## config.mk

```make
export PLATFORM = asap7
export DESIGN_NAME = effect_scheduler
export DESIGN_NICKNAME = d
export VERILOG_FILES = /design/src/rtl/effect_scheduler.sv
export SDC_FILE = /design/constraint.sdc
export NUM_CORES = 1
export LEC_CHECK = 0
export ABC_CLOCK_PERIOD_IN_PS = 226
export BUFFER_PORTS_ARGS = -buffer_cell BUFx3_ASAP7_75t_R
export CAP_MARGIN = 20
export CORE_MARGIN = 2.5
export CORE_UTILIZATION = 44
export CORNER = TC
export CTS_BUF_LIST = BUFx2_ASAP7_75t_R
export DETAILED_ROUTE_END_ITERATION = 10
export PLACE_DENSITY = 0.87
export REMOVE_ABC_BUFFERS = 1
export SYNTH_ARGS = -nofsm -noshare
export SYNTH_HDL_FRONTEND = slang
export SYNTH_SLANG_ARGS = --single-unit
```

## constraint.sdc

```tcl
# times in ps, capacitances in fF
create_clock -name clk -period 226 [get_ports clk]
set_clock_uncertainty 15 [all_clocks]
set_input_delay 45.2 -clock clk [delete_from_list [all_inputs] [get_ports clk]]
set_output_delay 45.2 -clock clk [all_outputs]
set_load 0.5 [all_outputs]
```

## src/rtl/effect_scheduler.sv

```systemverilog
// effect_scheduler
//   Round-robin scheduler sharing one effect engine between the left and
//   right audio channels. Each transaction pops one sample from a receive
//   FIFO, either bypasses the engine (sw == 0) or runs it through the
//   engine, then pushes the result into the matching transmit FIFO.
//
//   Optional feature macro: EFFECT_SCHED_TIMEOUT_EN
//     defined   -> watchdog recovers from a stalled engine after
//                  timeout_cycles WAIT cycles, writing the dry sample.
//     undefined -> WAIT waits indefinitely; o_timeout_cnt is tied to 0.
//
// Ports
//   clk, reset                 clock, synchronous active-high reset
//   sw                         effect select, 2'b00 = bypass
//   i_l_ready / i_r_ready      receive FIFO non-empty
//   i_l_data / i_r_data        receive FIFO data, valid the cycle after rd_en
//   o_l_rd_en / o_r_rd_en      one-cycle pop pulse
//   i_l_full / i_r_full        transmit FIFO full
//   o_l_data / o_r_data        transmit write data
//   o_l_wr_en / o_r_wr_en      one-cycle push pulse
//   o_eff_data, o_eff_start    sample and start pulse to the effect engine
//   i_eff_done, i_eff_data     engine completion pulse and result
//   o_busy                     high whenever the FSM is not in IDLE
//   o_timeout_cnt              saturating watchdog-event count
module effect_scheduler #(
  parameter int d_width        = 16,
  parameter int timeout_cycles = 1024
) (
  input  logic               clk,
  input  logic               reset,
  input  logic [1:0]         sw,
  input  logic               i_l_ready,
  input  logic               i_r_ready,
  input  logic [d_width-1:0] i_l_data,
  input  logic [d_width-1:0] i_r_data,
  output logic               o_l_rd_en,
  output logic               o_r_rd_en,
  input  logic               i_l_full,
  input  logic               i_r_full,
  output logic [d_width-1:0] o_l_data,
  output logic [d_width-1:0] o_r_data,
  output logic               o_l_wr_en,
  output logic               o_r_wr_en,
  output logic [d_width-1:0] o_eff_data,
  output logic               o_eff_start,
  input  logic               i_eff_done,
  input  logic [d_width-1:0] i_eff_data,
  output logic               o_busy,
  output logic [7:0]         o_timeout_cnt
);

  localparam logic [2:0] IDLE  = 3'd0;
  localparam logic [2:0] POP   = 3'd1;
  localparam logic [2:0] LATCH = 3'd2;
  localparam logic [2:0] ISSUE = 3'd3;
  localparam logic [2:0] WAIT  = 3'd4;
  localparam logic [2:0] WRITE = 3'd5;

  // Channel encoding: 0 = left, 1 = right.
  logic [2:0]         state_reg, state_next;
  logic               sel_reg;
  logic               last_served_reg;
  logic [1:0]         sw_reg;
  logic [d_width-1:0] sample_reg;
  logic [d_width-1:0] result_reg;

  logic               l_elig, r_elig, any_elig, pick;
  logic               wd_expire;
  logic [d_width-1:0] fifo_data;

  assign l_elig   = i_l_ready && !i_l_full;
  assign r_elig   = i_r_ready && !i_r_full;
  assign any_elig = l_elig || r_elig;
  // Alternate when both are eligible; otherwise take whichever one is.
  assign pick      = (l_elig && r_elig) ? !last_served_reg : r_elig;
  assign fifo_data = sel_reg ? i_r_data : i_l_data;

  always_comb begin
    state_next = state_reg;
    case (state_reg)
      IDLE:    if (any_elig) state_next = POP;
      POP:     state_next = LATCH;
      LATCH:   state_next = (sw_reg == 2'b00) ? WRITE : ISSUE;
      ISSUE:   state_next = WAIT;
      WAIT:    if (i_eff_done || wd_expire) state_next = WRITE;
      WRITE:   state_next = IDLE;
      default: state_next = IDLE;
    endcase
  end

  always_ff @(posedge clk) begin
    if (reset) begin
      state_reg       <= IDLE;
      sel_reg         <= 1'b0;
      last_served_reg <= 1'b1;
      sw_reg          <= 2'b00;
      sample_reg      <= '0;
      result_reg      <= '0;
    end else begin
      state_reg <= state_next;
      case (state_reg)
        IDLE: begin
          if (any_elig) begin
            sel_reg         <= pick;
            last_served_reg <= pick;
          end
        end
        POP: sw_reg <= sw;
        LATCH: begin
          // result_reg doubles as the bypass output; the effect path
          // overwrites it in WAIT.
          sample_reg <= fifo_data;
          result_reg <= fifo_data;
        end
        WAIT: begin
          // done has priority over a coincident watchdog expiry
          if (i_eff_done)
            result_reg <= i_eff_data;
          else if (wd_expire)
            result_reg <= sample_reg;
        end
        default: ;
      endcase
    end
  end

`ifdef EFFECT_SCHED_TIMEOUT_EN
  localparam int wd_w = (timeout_cycles > 2) ? $clog2(timeout_cycles) : 1;
  localparam logic [wd_w-1:0] wd_last = wd_w'(timeout_cycles - 1);

  logic [wd_w-1:0] wd_cnt_reg;
  logic [7:0]      timeout_cnt_reg;

  assign wd_expire = (state_reg == WAIT) && (wd_cnt_reg == wd_last);

  always_ff @(posedge clk) begin
    if (reset) begin
      wd_cnt_reg      <= '0;
      timeout_cnt_reg <= 8'd0;
    end else begin
      if (state_reg == ISSUE)
        wd_cnt_reg <= '0;
      else if (state_reg == WAIT)
        wd_cnt_reg <= wd_cnt_reg + 1'b1;

      if (wd_expire && !i_eff_done && timeout_cnt_reg != 8'hFF)
        timeout_cnt_reg <= timeout_cnt_reg + 8'd1;
    end
  end

  assign o_timeout_cnt = timeout_cnt_reg;
`else
  logic unused_timeout_cfg;
  assign unused_timeout_cfg = (timeout_cycles != 0);
  assign wd_expire     = 1'b0;
  assign o_timeout_cnt = 8'd0;
`endif

  // Per-channel strobes decoded from state and selected channel.
  logic [1:0] rd_en_vec, wr_en_vec;
  generate
    for (genvar gi = 0; gi < 2; gi++) begin : g_chan
      assign rd_en_vec[gi] = (state_reg == POP)   && (sel_reg == gi[0]);
      assign wr_en_vec[gi] = (state_reg == WRITE) && (sel_reg == gi[0]);
    end
  endgenerate

  assign o_l_rd_en   = rd_en_vec[0];
  assign o_r_rd_en   = rd_en_vec[1];
  assign o_l_wr_en   = wr_en_vec[0];
  assign o_r_wr_en   = wr_en_vec[1];
  assign o_l_data    = result_reg;
  assign o_r_data    = result_reg;
  assign o_eff_data  = sample_reg;
  assign o_eff_start = (state_reg == ISSUE);
  assign o_busy      = (state_reg != IDLE);

endmodule

```

After elaboration in Yosys (flattened, before gate mapping). Cells that the tools add are included.

Flip-flop bits (word level): 39. Bits in latches: 0. RAM bits: 0. Memory bits (read-only): 0. Input port bits: 57. Output and inout bits: 62. Memories: 0.

Add/subtract/negate cells: 0. $mul: 0. Divide/modulo/power cells: 0. Order comparisons: 0. Eq/ne operators: 7. Shift-type cells: 0. Muxes and demuxes: 8. Bitwise gates (word level): 1. Reduce and logical (&&, ||, !) cells: 18.

Operator list (number): $mux W16 (2); $pmux W16 S2 (1); $pmux W3 S5 (1); $mux W3 (3); $logic_and A1 B1 Y1 (7); $eq A3 B2 Y1 const B (2); $eq A3 B3 Y1 const B (2); $reduce_and A2 Y1 (3); $ne A2 B2 Y1 const B (2); $eq A3 B1 Y1 const B (1); $logic_not A1 Y1 (3); $logic_not A3 Y1 (1); $reduce_bool A3 Y1 (1); $logic_not A2 Y1 (1); $reduce_bool A2 Y1 (1); $logic_or A1 B1 Y1 (1); $mux W1 (1); $not A1 Y1 (1).

Logic depth before layout (Yosys ltp). Gate-level depths: netlist of the first run.

Depth after elaboration: 5. Depth in mapped cells: 7. Gate-level depth less buffers: 4.

Worst setup path after synthesis of the first run. No wires, ideal clock.

Path kind: reg2reg. From: reg state_reg[0]. To: reg result_reg[0], in the netlist o_l_data[0]. Library setup time: 20.3 ps. Arrival time: 216.5 ps. Required time: 190.7 ps. Slack: -25.8 ps. Cell stages (with the launch flop): 7. Path through: DFFHQNx1 -> INVx2 -> OR3x1 -> BUFx6f -> AOI21x1 -> BUFx6f -> AO32x2.

Longest elaborated chain between the ends: 3. Elaborated cells on any way between the ends: 6.

Ends and longest elaborated chain: start, declared (line 60) `logic [2:0] state_reg, state_next;`; start signal, assigned (line 100) `state_reg <= state_next;`; $eq A3 B3 Y1 or $eq A3 B2 Y1 (tied branches) (line 101) `case (state_reg)`; $ne A2 B2 Y1 (no source line) or $reduce_bool A2 Y1 (tied branches); $reduce_and A2 Y1 (no source line); end signal, assigned (line 113) `result_reg <= fifo_data;`; end signal, assigned (line 118) `result_reg <= i_eff_data;`; end signal, assigned (line 120) `result_reg <= sample_reg;`; end, declared (line 65) `logic [d_width-1:0] result_reg;`.

Several ways; a longest one is shown, not always the timed one. A chain may end at the register's enable or synchronous reset.

Worst setup path after layout of the first run.
From: reg state_reg[2]. To: out o_r_rd_en.

Longest elaborated chain between the ends: 2.

Ends and longest elaborated chain: $eq A3 B1 Y1 (line 163) `assign rd_en_vec[gi] = (state_reg == POP) && (sel_reg == gi[0]);`; $logic_and A1 B1 Y1 (line 163); end, declared (line 37) `output logic o_r_rd_en,`.

Every way passes these cells.

==> results.toml, run 1 <==
[pwr]
ir_drop_uv = 2970
power_density_nw_per_um2 = 12400
power_leakage_nw = 48.7

[synth]
syn_inst = 267
syn_avg_cell_area_um2 = 0.115
synth_seq_area_share = 0.370
ys_seq_elements = 39
synth_warnings = 1
syn_area_um2 = 30.7
yosysUniqueCellTypes = 26

[timing]
fin_crit_ps = 286
hold_viol_final = 0
slew_violations = 0
tightestPinTransition_ps = 54.6
whs_ps = 7.33
setup_slack_ps = -59.6
finalSetupViolations = 41
maxSlewHeadroom = 0.830
finalCritPeriodShare = 1.26
rsz0062_at_grt = "yes"
fmax_ghz = 3.50

[clock_network]
clk_latency_ps = 53
clock-sinks = 39
cts_max_path_buffers = 2
cts_tree = "done"
htreeDepth = 2
path_clk_slew_ps = 35
cts_buffers = 5
clockRootBuffer = "BUFx2"

[critical_path]
cp-end-kind = "output port"
cp_max_fo = 3
crit_path_start_kind = "register"
cp.required_ps = 166
path_cells = "INVx4 -> BUFx6f -> OR3x1 -> NOR2x1 -> BUFx3"
worstPathArrival_ps = 225
slowest_stage = "DFFHQNx1"
path_class = "register to output port"
critical_path.max_stage_delay_ps = 73

[grt]
first_global_vias = 2719
grt_util_all_layers = 0.0636
grt_overflow = 0
grt_pass1_wl_mm = 1.43
grt_max_degree = 23

[floorplan]
die_y_um = 13.4
dieArea_um2 = 178
ios = 119
dieWidth_um = 13.4
initial_core_util = 0.459
design.core.area_um2 = 66.9
num_rows = 30

[cells_and_area]
diodes = 0
postLayoutCoreUtil = 0.655
syn_to_final_growth_pct = 42.8
final_cell_mix = "BUFx3 (134), INVx1 (39), DFFHQNx1 (39)"
final_nets = 446
fin_cells = 450
drive_gt1_frac = 0.623
fin_area_um2 = 43.8
final_common_cell = "BUFx3"

[placement]
hpwl_um = 773
gp_congestion = 0.512
io_buffers = 110
dpl_cell_area_um2 = 41.4
placed_cells = 428

[route]
routed_via_density = 5.97
first_pass_iters = 4
ant_nets = 0
route.detailed.drc = 0
drt-wirelength-per-cell_um = 2.11
vias = 2687
drt-total-wl_um = 948
drt_iter0_markers = 52

[status]
violations = "negative setup slack"
status = "finished with violations"

[hold_path]
hp-class = "input pin to register"

[job]
maxCapViolations = 0
-- synthesized netlist by cell type (all sizes together) --
| library cell | n | share of area |
|---|---|---|
| OA211 | 18 | 0.068 |
| AO21 | 18 | 0.051 |
| OR3 | 7 | 0.020 |
| TIELO | 1 | 0.0014 |
| AO32 | 16 | 0.066 |
| NAND2 | 19 | 0.054 |
| NOR2 | 2 | 0.0057 |
| DFFHQN | 39 | 0.37 |
| AND3 | 6 | 0.018 |
| OAI21 | 1 | 0.0038 |
| INV | 43 | 0.064 |
| AND4 | 3 | 0.010 |
| BUF | 39 | 0.11 |
| AND2 | 16 | 0.046 |
| OR2 | 32 | 0.091 |
| OA21 | 2 | 0.0066 |
| AOI21 | 3 | 0.011 |
| OR4 | 1 | 0.0033 |
| AO22 | 1 | 0.0043 |
-- per-stage QoR --
stage / power, mW / TNS (ps) / setup WS, ps
after floorplan: 0.351 / -3391 / -137
after global placement: 0.436 / -243 / -10.8
after detailed placement: 0.439 / -341 / -14.1
after CTS: 0.540 / -852 / -64.4
after global routing: 0.561 / -1373 / -69.2
final: 0.542 / -1131 / -59.6
-- critical path, delay by kind of cell, from the launching register on --
family / cells / cell delay (ps)
buffers and inverters: 3 / 48
flip-flops: 1 / 73
AND/OR/NAND/NOR: 2 / 50
-- cell type report --
class / count / area (um^2)
fillers: 376 / 23.1
multi-input cells: 145 / 14.4
repair buffers: 147 / 13.4
flip-flops and latches: 39 / 11.4
inverters: 43 / 1.97
well taps: 60 / 1.75
clock buffers: 6 / 0.437
tie cells: 8 / 0.350
clock inverters: 2 / 0.117
-- where the power goes --
part	switching [mW]	internal (mW)
logic	0.0760	0.126
registers	0.0110	0.233
clock network	0.0665	0.0292
-- worst paths after layout --
path,cells after the start,endpoint,startpoint,slack (ps)
worst min register to register,2,o_l_data[2],o_l_data[2],52
worst min-delay path,3,state_reg[0],i_eff_done,7
worst max-delay path,5,o_r_rd_en,state_reg[2],-60
worst max register to register,6,o_l_data[10],state_reg[2],-35
-- timing repair --
item,CTS,global route
endpoints found under the setup margin,37,42
endpoints found under the hold margin,1,2
hold buffers,1,2
resized for setup,17,5
setup buffers,6,3
pin swaps,26,15
cloned,3,0
-- metal layers --
layer	GRT usage	wire length, um	part of all wire
M5	0.0407	100	0.11
M7	0	0	0
M6	0	0	0
M3	0.115	400	0.42
M4	0.0462	137	0.14
M2	0.113	310	0.33
-- cell families after synthesis --
family	count (synthesis)	synth area share
flip-flops	39	0.370
AO/OA/AOI/OAI	59	0.211
other	1	0.00142
buffers and inverters	82	0.169
AND/OR/NAND/NOR	86	0.248
Note: power is estimated with default switching activity, not from simulation.
==> inputs of run 2 (changes only) <==
Settings changed: CELL_PAD_IN_SITES_DETAIL_PLACEMENT set to 1, CELL_PAD_IN_SITES_GLOBAL_PLACEMENT set to 1, CORE_UTILIZATION 44 to 32, PLACE_DENSITY 0.87 to not set, PLACE_DENSITY_LB_ADDON set to 0.1.
==> run 2 against run 1 <==
  * The flow still finishes with violations (negative setup slack)
  * Hold slack better by 1.3 ps
  * Global-route usage fell by 0.98 points
  * Critical path depth is the same
  * Sequential share of layout area decreased by 0.094 points
  * Utilization fell by 18 points
  * Final cell count up 1.3%
  * Combinational power about the same
  * Fmax up 2.6%
  * Sequential cell count unchanged
  * First-iteration DRC count is 50% lower
  * Total power is 0.79% lower
  * Critical endpoint is now o_r_wr_en
  * Largest power group unchanged
  * Highest routed layer unchanged
==> results.toml, run 2 (synthesis results as in run 1) <==
[grt]
grt_max_degree = 23
grt_util_all_layers = 0.0538
grt_pass1_wl_mm = 1.46
grt_overflow = 0
first_global_vias = 2644

[timing]
slew_violations = 0
tightestPinTransition_ps = 55.1
maxSlewHeadroom = 0.828
finalSetupViolations = 39
hold_viol_final = 0
finalCritPeriodShare = 1.23
fin_crit_ps = 278
rsz0062_at_grt = "yes"
whs_ps = 8.65
setup-tns-final_ps = -1135
setup_slack_ps = -52.4
fmax_ghz = 3.59

[clock_network]
path_clk_slew_ps = 33
clockRootBuffer = "BUFx2"
clock-sinks = 39
cts_max_path_buffers = 2
cts_tree = "done"
cts_buffers = 5
htreeDepth = 2
clk_latency_ps = 52

[floorplan]
ios = 119
die_y_um = 14.8
num_rows = 35
dieWidth_um = 14.8
initial_core_util = 0.334
design.core.area_um2 = 91.9
dieArea_um2 = 219

[cells_and_area]
fin_area_um2 = 44.0
register_area_um2 = 11.4
final_cell_mix = "BUFx3 (128), INVx1 (39), DFFHQNx1 (39)"
drive_gt1_frac = 0.619
nFillCells = 699
diodes = 0
final_nets = 443
syn_to_final_growth_pct = 43.3
multi_input_area_um2 = 14.5
final_common_cell = "BUFx3"

[pwr]
ir_drop_uv = 3120
power_density_nw_per_um2 = 12200
power_leakage_nw = 48.5

[route]
vias = 2627
highest_layer = "M5"
wl_m4_um = 143
drt_iter0_markers = 26
drt-wirelength-per-cell_um = 2.18
ant_nets = 0
drt-total-wl_um = 995
route.detailed.drc = 0
dr_wl_m3_um = 389
wl_m2_um = 367
first_pass_iters = 2
routed_via_density = 5.76

[critical_path]
path_class = "register to output port"
cp_max_fo = 4
cp.required_ps = 166
worstPathArrival_ps = 218
path_cells = "BUFx3 -> NAND2x2 -> OR3x1 -> INVx1 -> BUFx3"
slowest_stage = "DFFHQNx1"
crit_path_start_kind = "register"
cp-end-kind = "output port"
worst_path_most_repeated_cell = "BUFx3"
critical_path.max_stage_delay_ps = 72

[status]
status = "finished with violations"
violations = "negative setup slack"

[placement]
io_buffers = 110
hpwl_um = 811
gp_congestion = 0.501
dpl_cell_area_um2 = 41.4

[job]
maxCapViolations = 0

[hold_path]
hp-class = "input pin to register"
-- run 2: cell types whose count changed in the layout (fill, tap and decap cells not counted), sizes merged --
cell and delta:
BUF -4
-- run 2: final cells by class --
class,instances,share of cell area
tap,70,0.0464
timing repair buffer,144,0.302
sequential,39,0.258
inverter,43,0.0447
clock inverter,2,0.00265
multi-input combinational,145,0.330
tie,8,0.00795
clock buffer,5,0.00828
-- run 2: layer usage --
layer / up-vias / global-route usage
M2: 1332 / 0.104
M5: 0 / 0.0285
M6: 0 / 0
M1: 1077 / -
M4: 71 / 0.0428
M3: 147 / 0.0925
M7: - / 0
-- run 2: power by group --
part           internal (mW)  switching (mW)  total [mW]  leakage [nW]
Sequential             0.233          0.0105       0.244          8.63
Combinational          0.127          0.0765       0.203          39.4
Clock                 0.0250          0.0657      0.0908         0.443
Total                  0.385           0.153       0.538          48.5
-- run 2: critical path, delay by kind of cell, from the launching register on --
family / cells / cell delay (ps)
buffers and inverters: 3 / 55
flip-flops: 1 / 72
AND/OR/NAND/NOR: 2 / 38
-- run 2: what timing repair did --
item                                    CTS  global route
gates resized for setup                  12             3
endpoints found under the setup margin   38            40
endpoints found under the hold margin     0             3
pin swaps                                 7             4
hold buffers                              0             3
setup buffers                            10             4
gates cloned                              1             0
-- run 2: stage by stage --
stage,utilization,cells,setup WS (ps),power (mW)
2_1_floorplan,-,235,-137,0.351
3_3_place_gp,0.450,433,-16.7,0.436
3_5_place_dp,0.450,433,-19.4,0.438
4_1_cts,0.472,450,-52.4,0.538
5_1_grt,0.479,456,-62.7,0.560
6_report,0.479,456,-52.4,0.538
-- run 2: path summary, 6_finish.rpt --
check	startpoint	to	slack (ps)	depth (start not counted)
max	state_reg[1]	o_r_wr_en	-52	5
min	i_eff_done	state_reg[0]	9	3
max reg2reg	state_reg[2]	o_l_data[10]	-33	6
min reg2reg	o_l_data[2]	o_l_data[2]	52	2
==> inputs of run 3 (changes only) <==
Settings changed: CORE_MARGIN 2.5 to 3, PLACE_DENSITY_LB_ADDON 0.1 to 0.25.
==> run 3 against run 2 <==
  * The flow still finishes with violations (negative setup slack)
  * First-iteration DRC count down 12%
  * Final cell count grew 0.66%
  * Sequential cell count unchanged
  * Via count increased by 3.0%
  * Die area rose by 14%
  * Critical path depth did not move
  * Non-clock buffer count grew 3
  * Clock-buffer cell count stayed put
  * Fmax down 1.5%
  * Final area up 0.63%
  * Register-to-register slack worse by 19 ps
  * Critical path type unchanged
  * Highest routed layer unchanged
==> results.toml, run 3 (synthesis results as in run 1) <==
[floorplan]
ios = 119
dieWidth_um = 15.8
dieArea_um2 = 249
initial_core_util = 0.334
design.core.area_um2 = 91.9
die_y_um = 15.8
num_rows = 35

[cells_and_area]
final_cell_mix = "BUFx3 (128), INVx1 (39), DFFHQNx1 (39)"
diodes = 0
final_common_cell = "BUFx3"
postLayoutCoreUtil = 0.482
drive_gt1_frac = 0.622
fin_cells = 459
final_nets = 446
syn_to_final_growth_pct = 44.2

[job]
maxCapViolations = 0

[grt]
first_global_vias = 2634
grt_pass1_wl_mm = 1.52
grt_max_degree = 23
grt_overflow = 0
grt_util_all_layers = 0.0498

[pwr]
p_clk_frac = 0.169
seq_power_share = 0.450
power_density_nw_per_um2 = 12200
p_comb_frac = 0.381
power_leakage_nw = 49.5
sw_frac_of_total = 0.286
p_int_mw = 0.386
switchingPower_mw = 0.155
ir_drop_uv = 2900
power.total_mw = 0.541

[clock_network]
clk_latency_ps = 53
path_clk_slew_ps = 36
htreeDepth = 2
cts_tree = "done"
cts_max_path_buffers = 2
clock-sinks = 39
cts_buffers = 5
clockRootBuffer = "BUFx2"

[timing]
maxSlewHeadroom = 0.825
fin_crit_ps = 283
setup-tns-final_ps = -1322
hold_viol_final = 0
setup_slack_ps = -56.6
tightestPinTransition_ps = 56.1
fmax_ghz = 3.54
rsz0062_at_grt = "yes"
finalCritPeriodShare = 1.25
slew_violations = 0
finalSetupViolations = 42

[route]
drt-wirelength-per-cell_um = 2.37
ant_nets = 0
drt-total-wl_mm = 1.09
first_pass_iters = 4
drt_iter0_markers = 23
routed_via_density = 5.90
vias = 2707
route.detailed.drc = 0

[critical_path]
r2r_setup_slack_ps = -52
worstPathArrival_ps = 222
rr_startpoint = "state_reg[2]"
cp_max_fo = 3
worst_path_most_repeated_cell = "BUFx3"
cp.required_ps = 166
cp-end-kind = "output port"
worstRegToRegCells = 7
endpoint = "o_r_wr_en"
path_class = "register to output port"
crit_path_start_kind = "register"
path_cells = "BUFx3 -> BUFx6f -> OR3x1 -> INVx1 -> BUFx3"
cp-startpoint = "state_reg[2]"
slowest_stage = "DFFHQNx1"
r2r_end = "o_l_data[11]"
critical_path.max_stage_delay_ps = 69

[placement]
hpwl_um = 865
placed_cells = 434
gp_congestion = 0.505
pre_cts_ws_ps = -13.5
io_buffers = 110

[status]
violations = "negative setup slack"
status = "finished with violations"

[hold_path]
hp-class = "input pin to register"
run 3: cell types whose count changed in the layout (fill, tap and decap cells not counted):
cell,delta
AND3x2,+1
BUFx6f,+3
NAND2x1,-1
NAND2x2,+1
AND3x4,-2
AND3x1,+1
run 3: layout make-up:
cell class / instances / area (um^2)
inverter: 43 / 1.97
clock buffer: 5 / 0.365
tap: 70 / 2.04
clock inverter: 2 / 0.117
multi-input combinational: 145 / 14.3
sequential: 39 / 11.4
timing repair buffer: 147 / 13.7
tie: 8 / 0.350
fill: 694 / 47.6
run 3: how the worst min path moves through the flow:
stage	start	end	slack [ps]	cells past startpoint
2_1_floorplan	reset	last_served_reg	44	1
3_3_place_gp	o_l_data[5]	o_l_data[5]	52	2
3_5_place_dp	o_l_data[6]	o_l_data[6]	54	2
4_1_cts	sw[1]	sw_reg[1]	2	2
5_1_grt	i_eff_done	state_reg[0]	5	3
6_report	i_eff_done	state_reg[0]	9	3
run 3: critical path: cells and delay by family, from the launching register on:
family	cells	cell delay [ps]
simple gates	1	28
buf+inv	4	72
flops	1	69
run 3: what timing repair did:
action	4_1_cts	5_1_grt
hold buffers	1	2
setup buffers	5	7
gates resized for setup	8	14
endpoints found under the hold margin	1	2
pin swaps	12	22
gates cloned	1	2
endpoints found under the setup margin	31	40
run 3: layer usage:
metal	GRT usage	up-vias	wire length [um]	share of wire
M7	0	-	0	0
M6	0	0	0	0
M5	0.0391	0	144	0.13
M4	0.0413	71	174	0.16
M3	0.0767	172	382	0.35
M2	0.0935	1381	386	0.36
M1	-	1083	-	-
run 3: power by group through the flow:
| stage | Clock (mW) | Combinational (mW) | Sequential, mW |
|---|---|---|---|
| global placement | 0 | 0.183 | 0.253 |
| floorplan | 0 | 0.0957 | 0.255 |
| detailed placement | 0 | 0.185 | 0.253 |
| CTS | 0.0937 | 0.194 | 0.244 |
| finish | 0.0914 | 0.206 | 0.244 |
| global route | 0.0994 | 0.219 | 0.245 |
run 3: through the flow:
stage	hold WS (ps)	instance area (um^2)
after CTS	1.72	42.8
after global routing	5.32	44.3
after global placement	52.5	41.5
after detailed placement	53.5	41.5
after floorplan	44.2	27.8
final	8.64	44.3
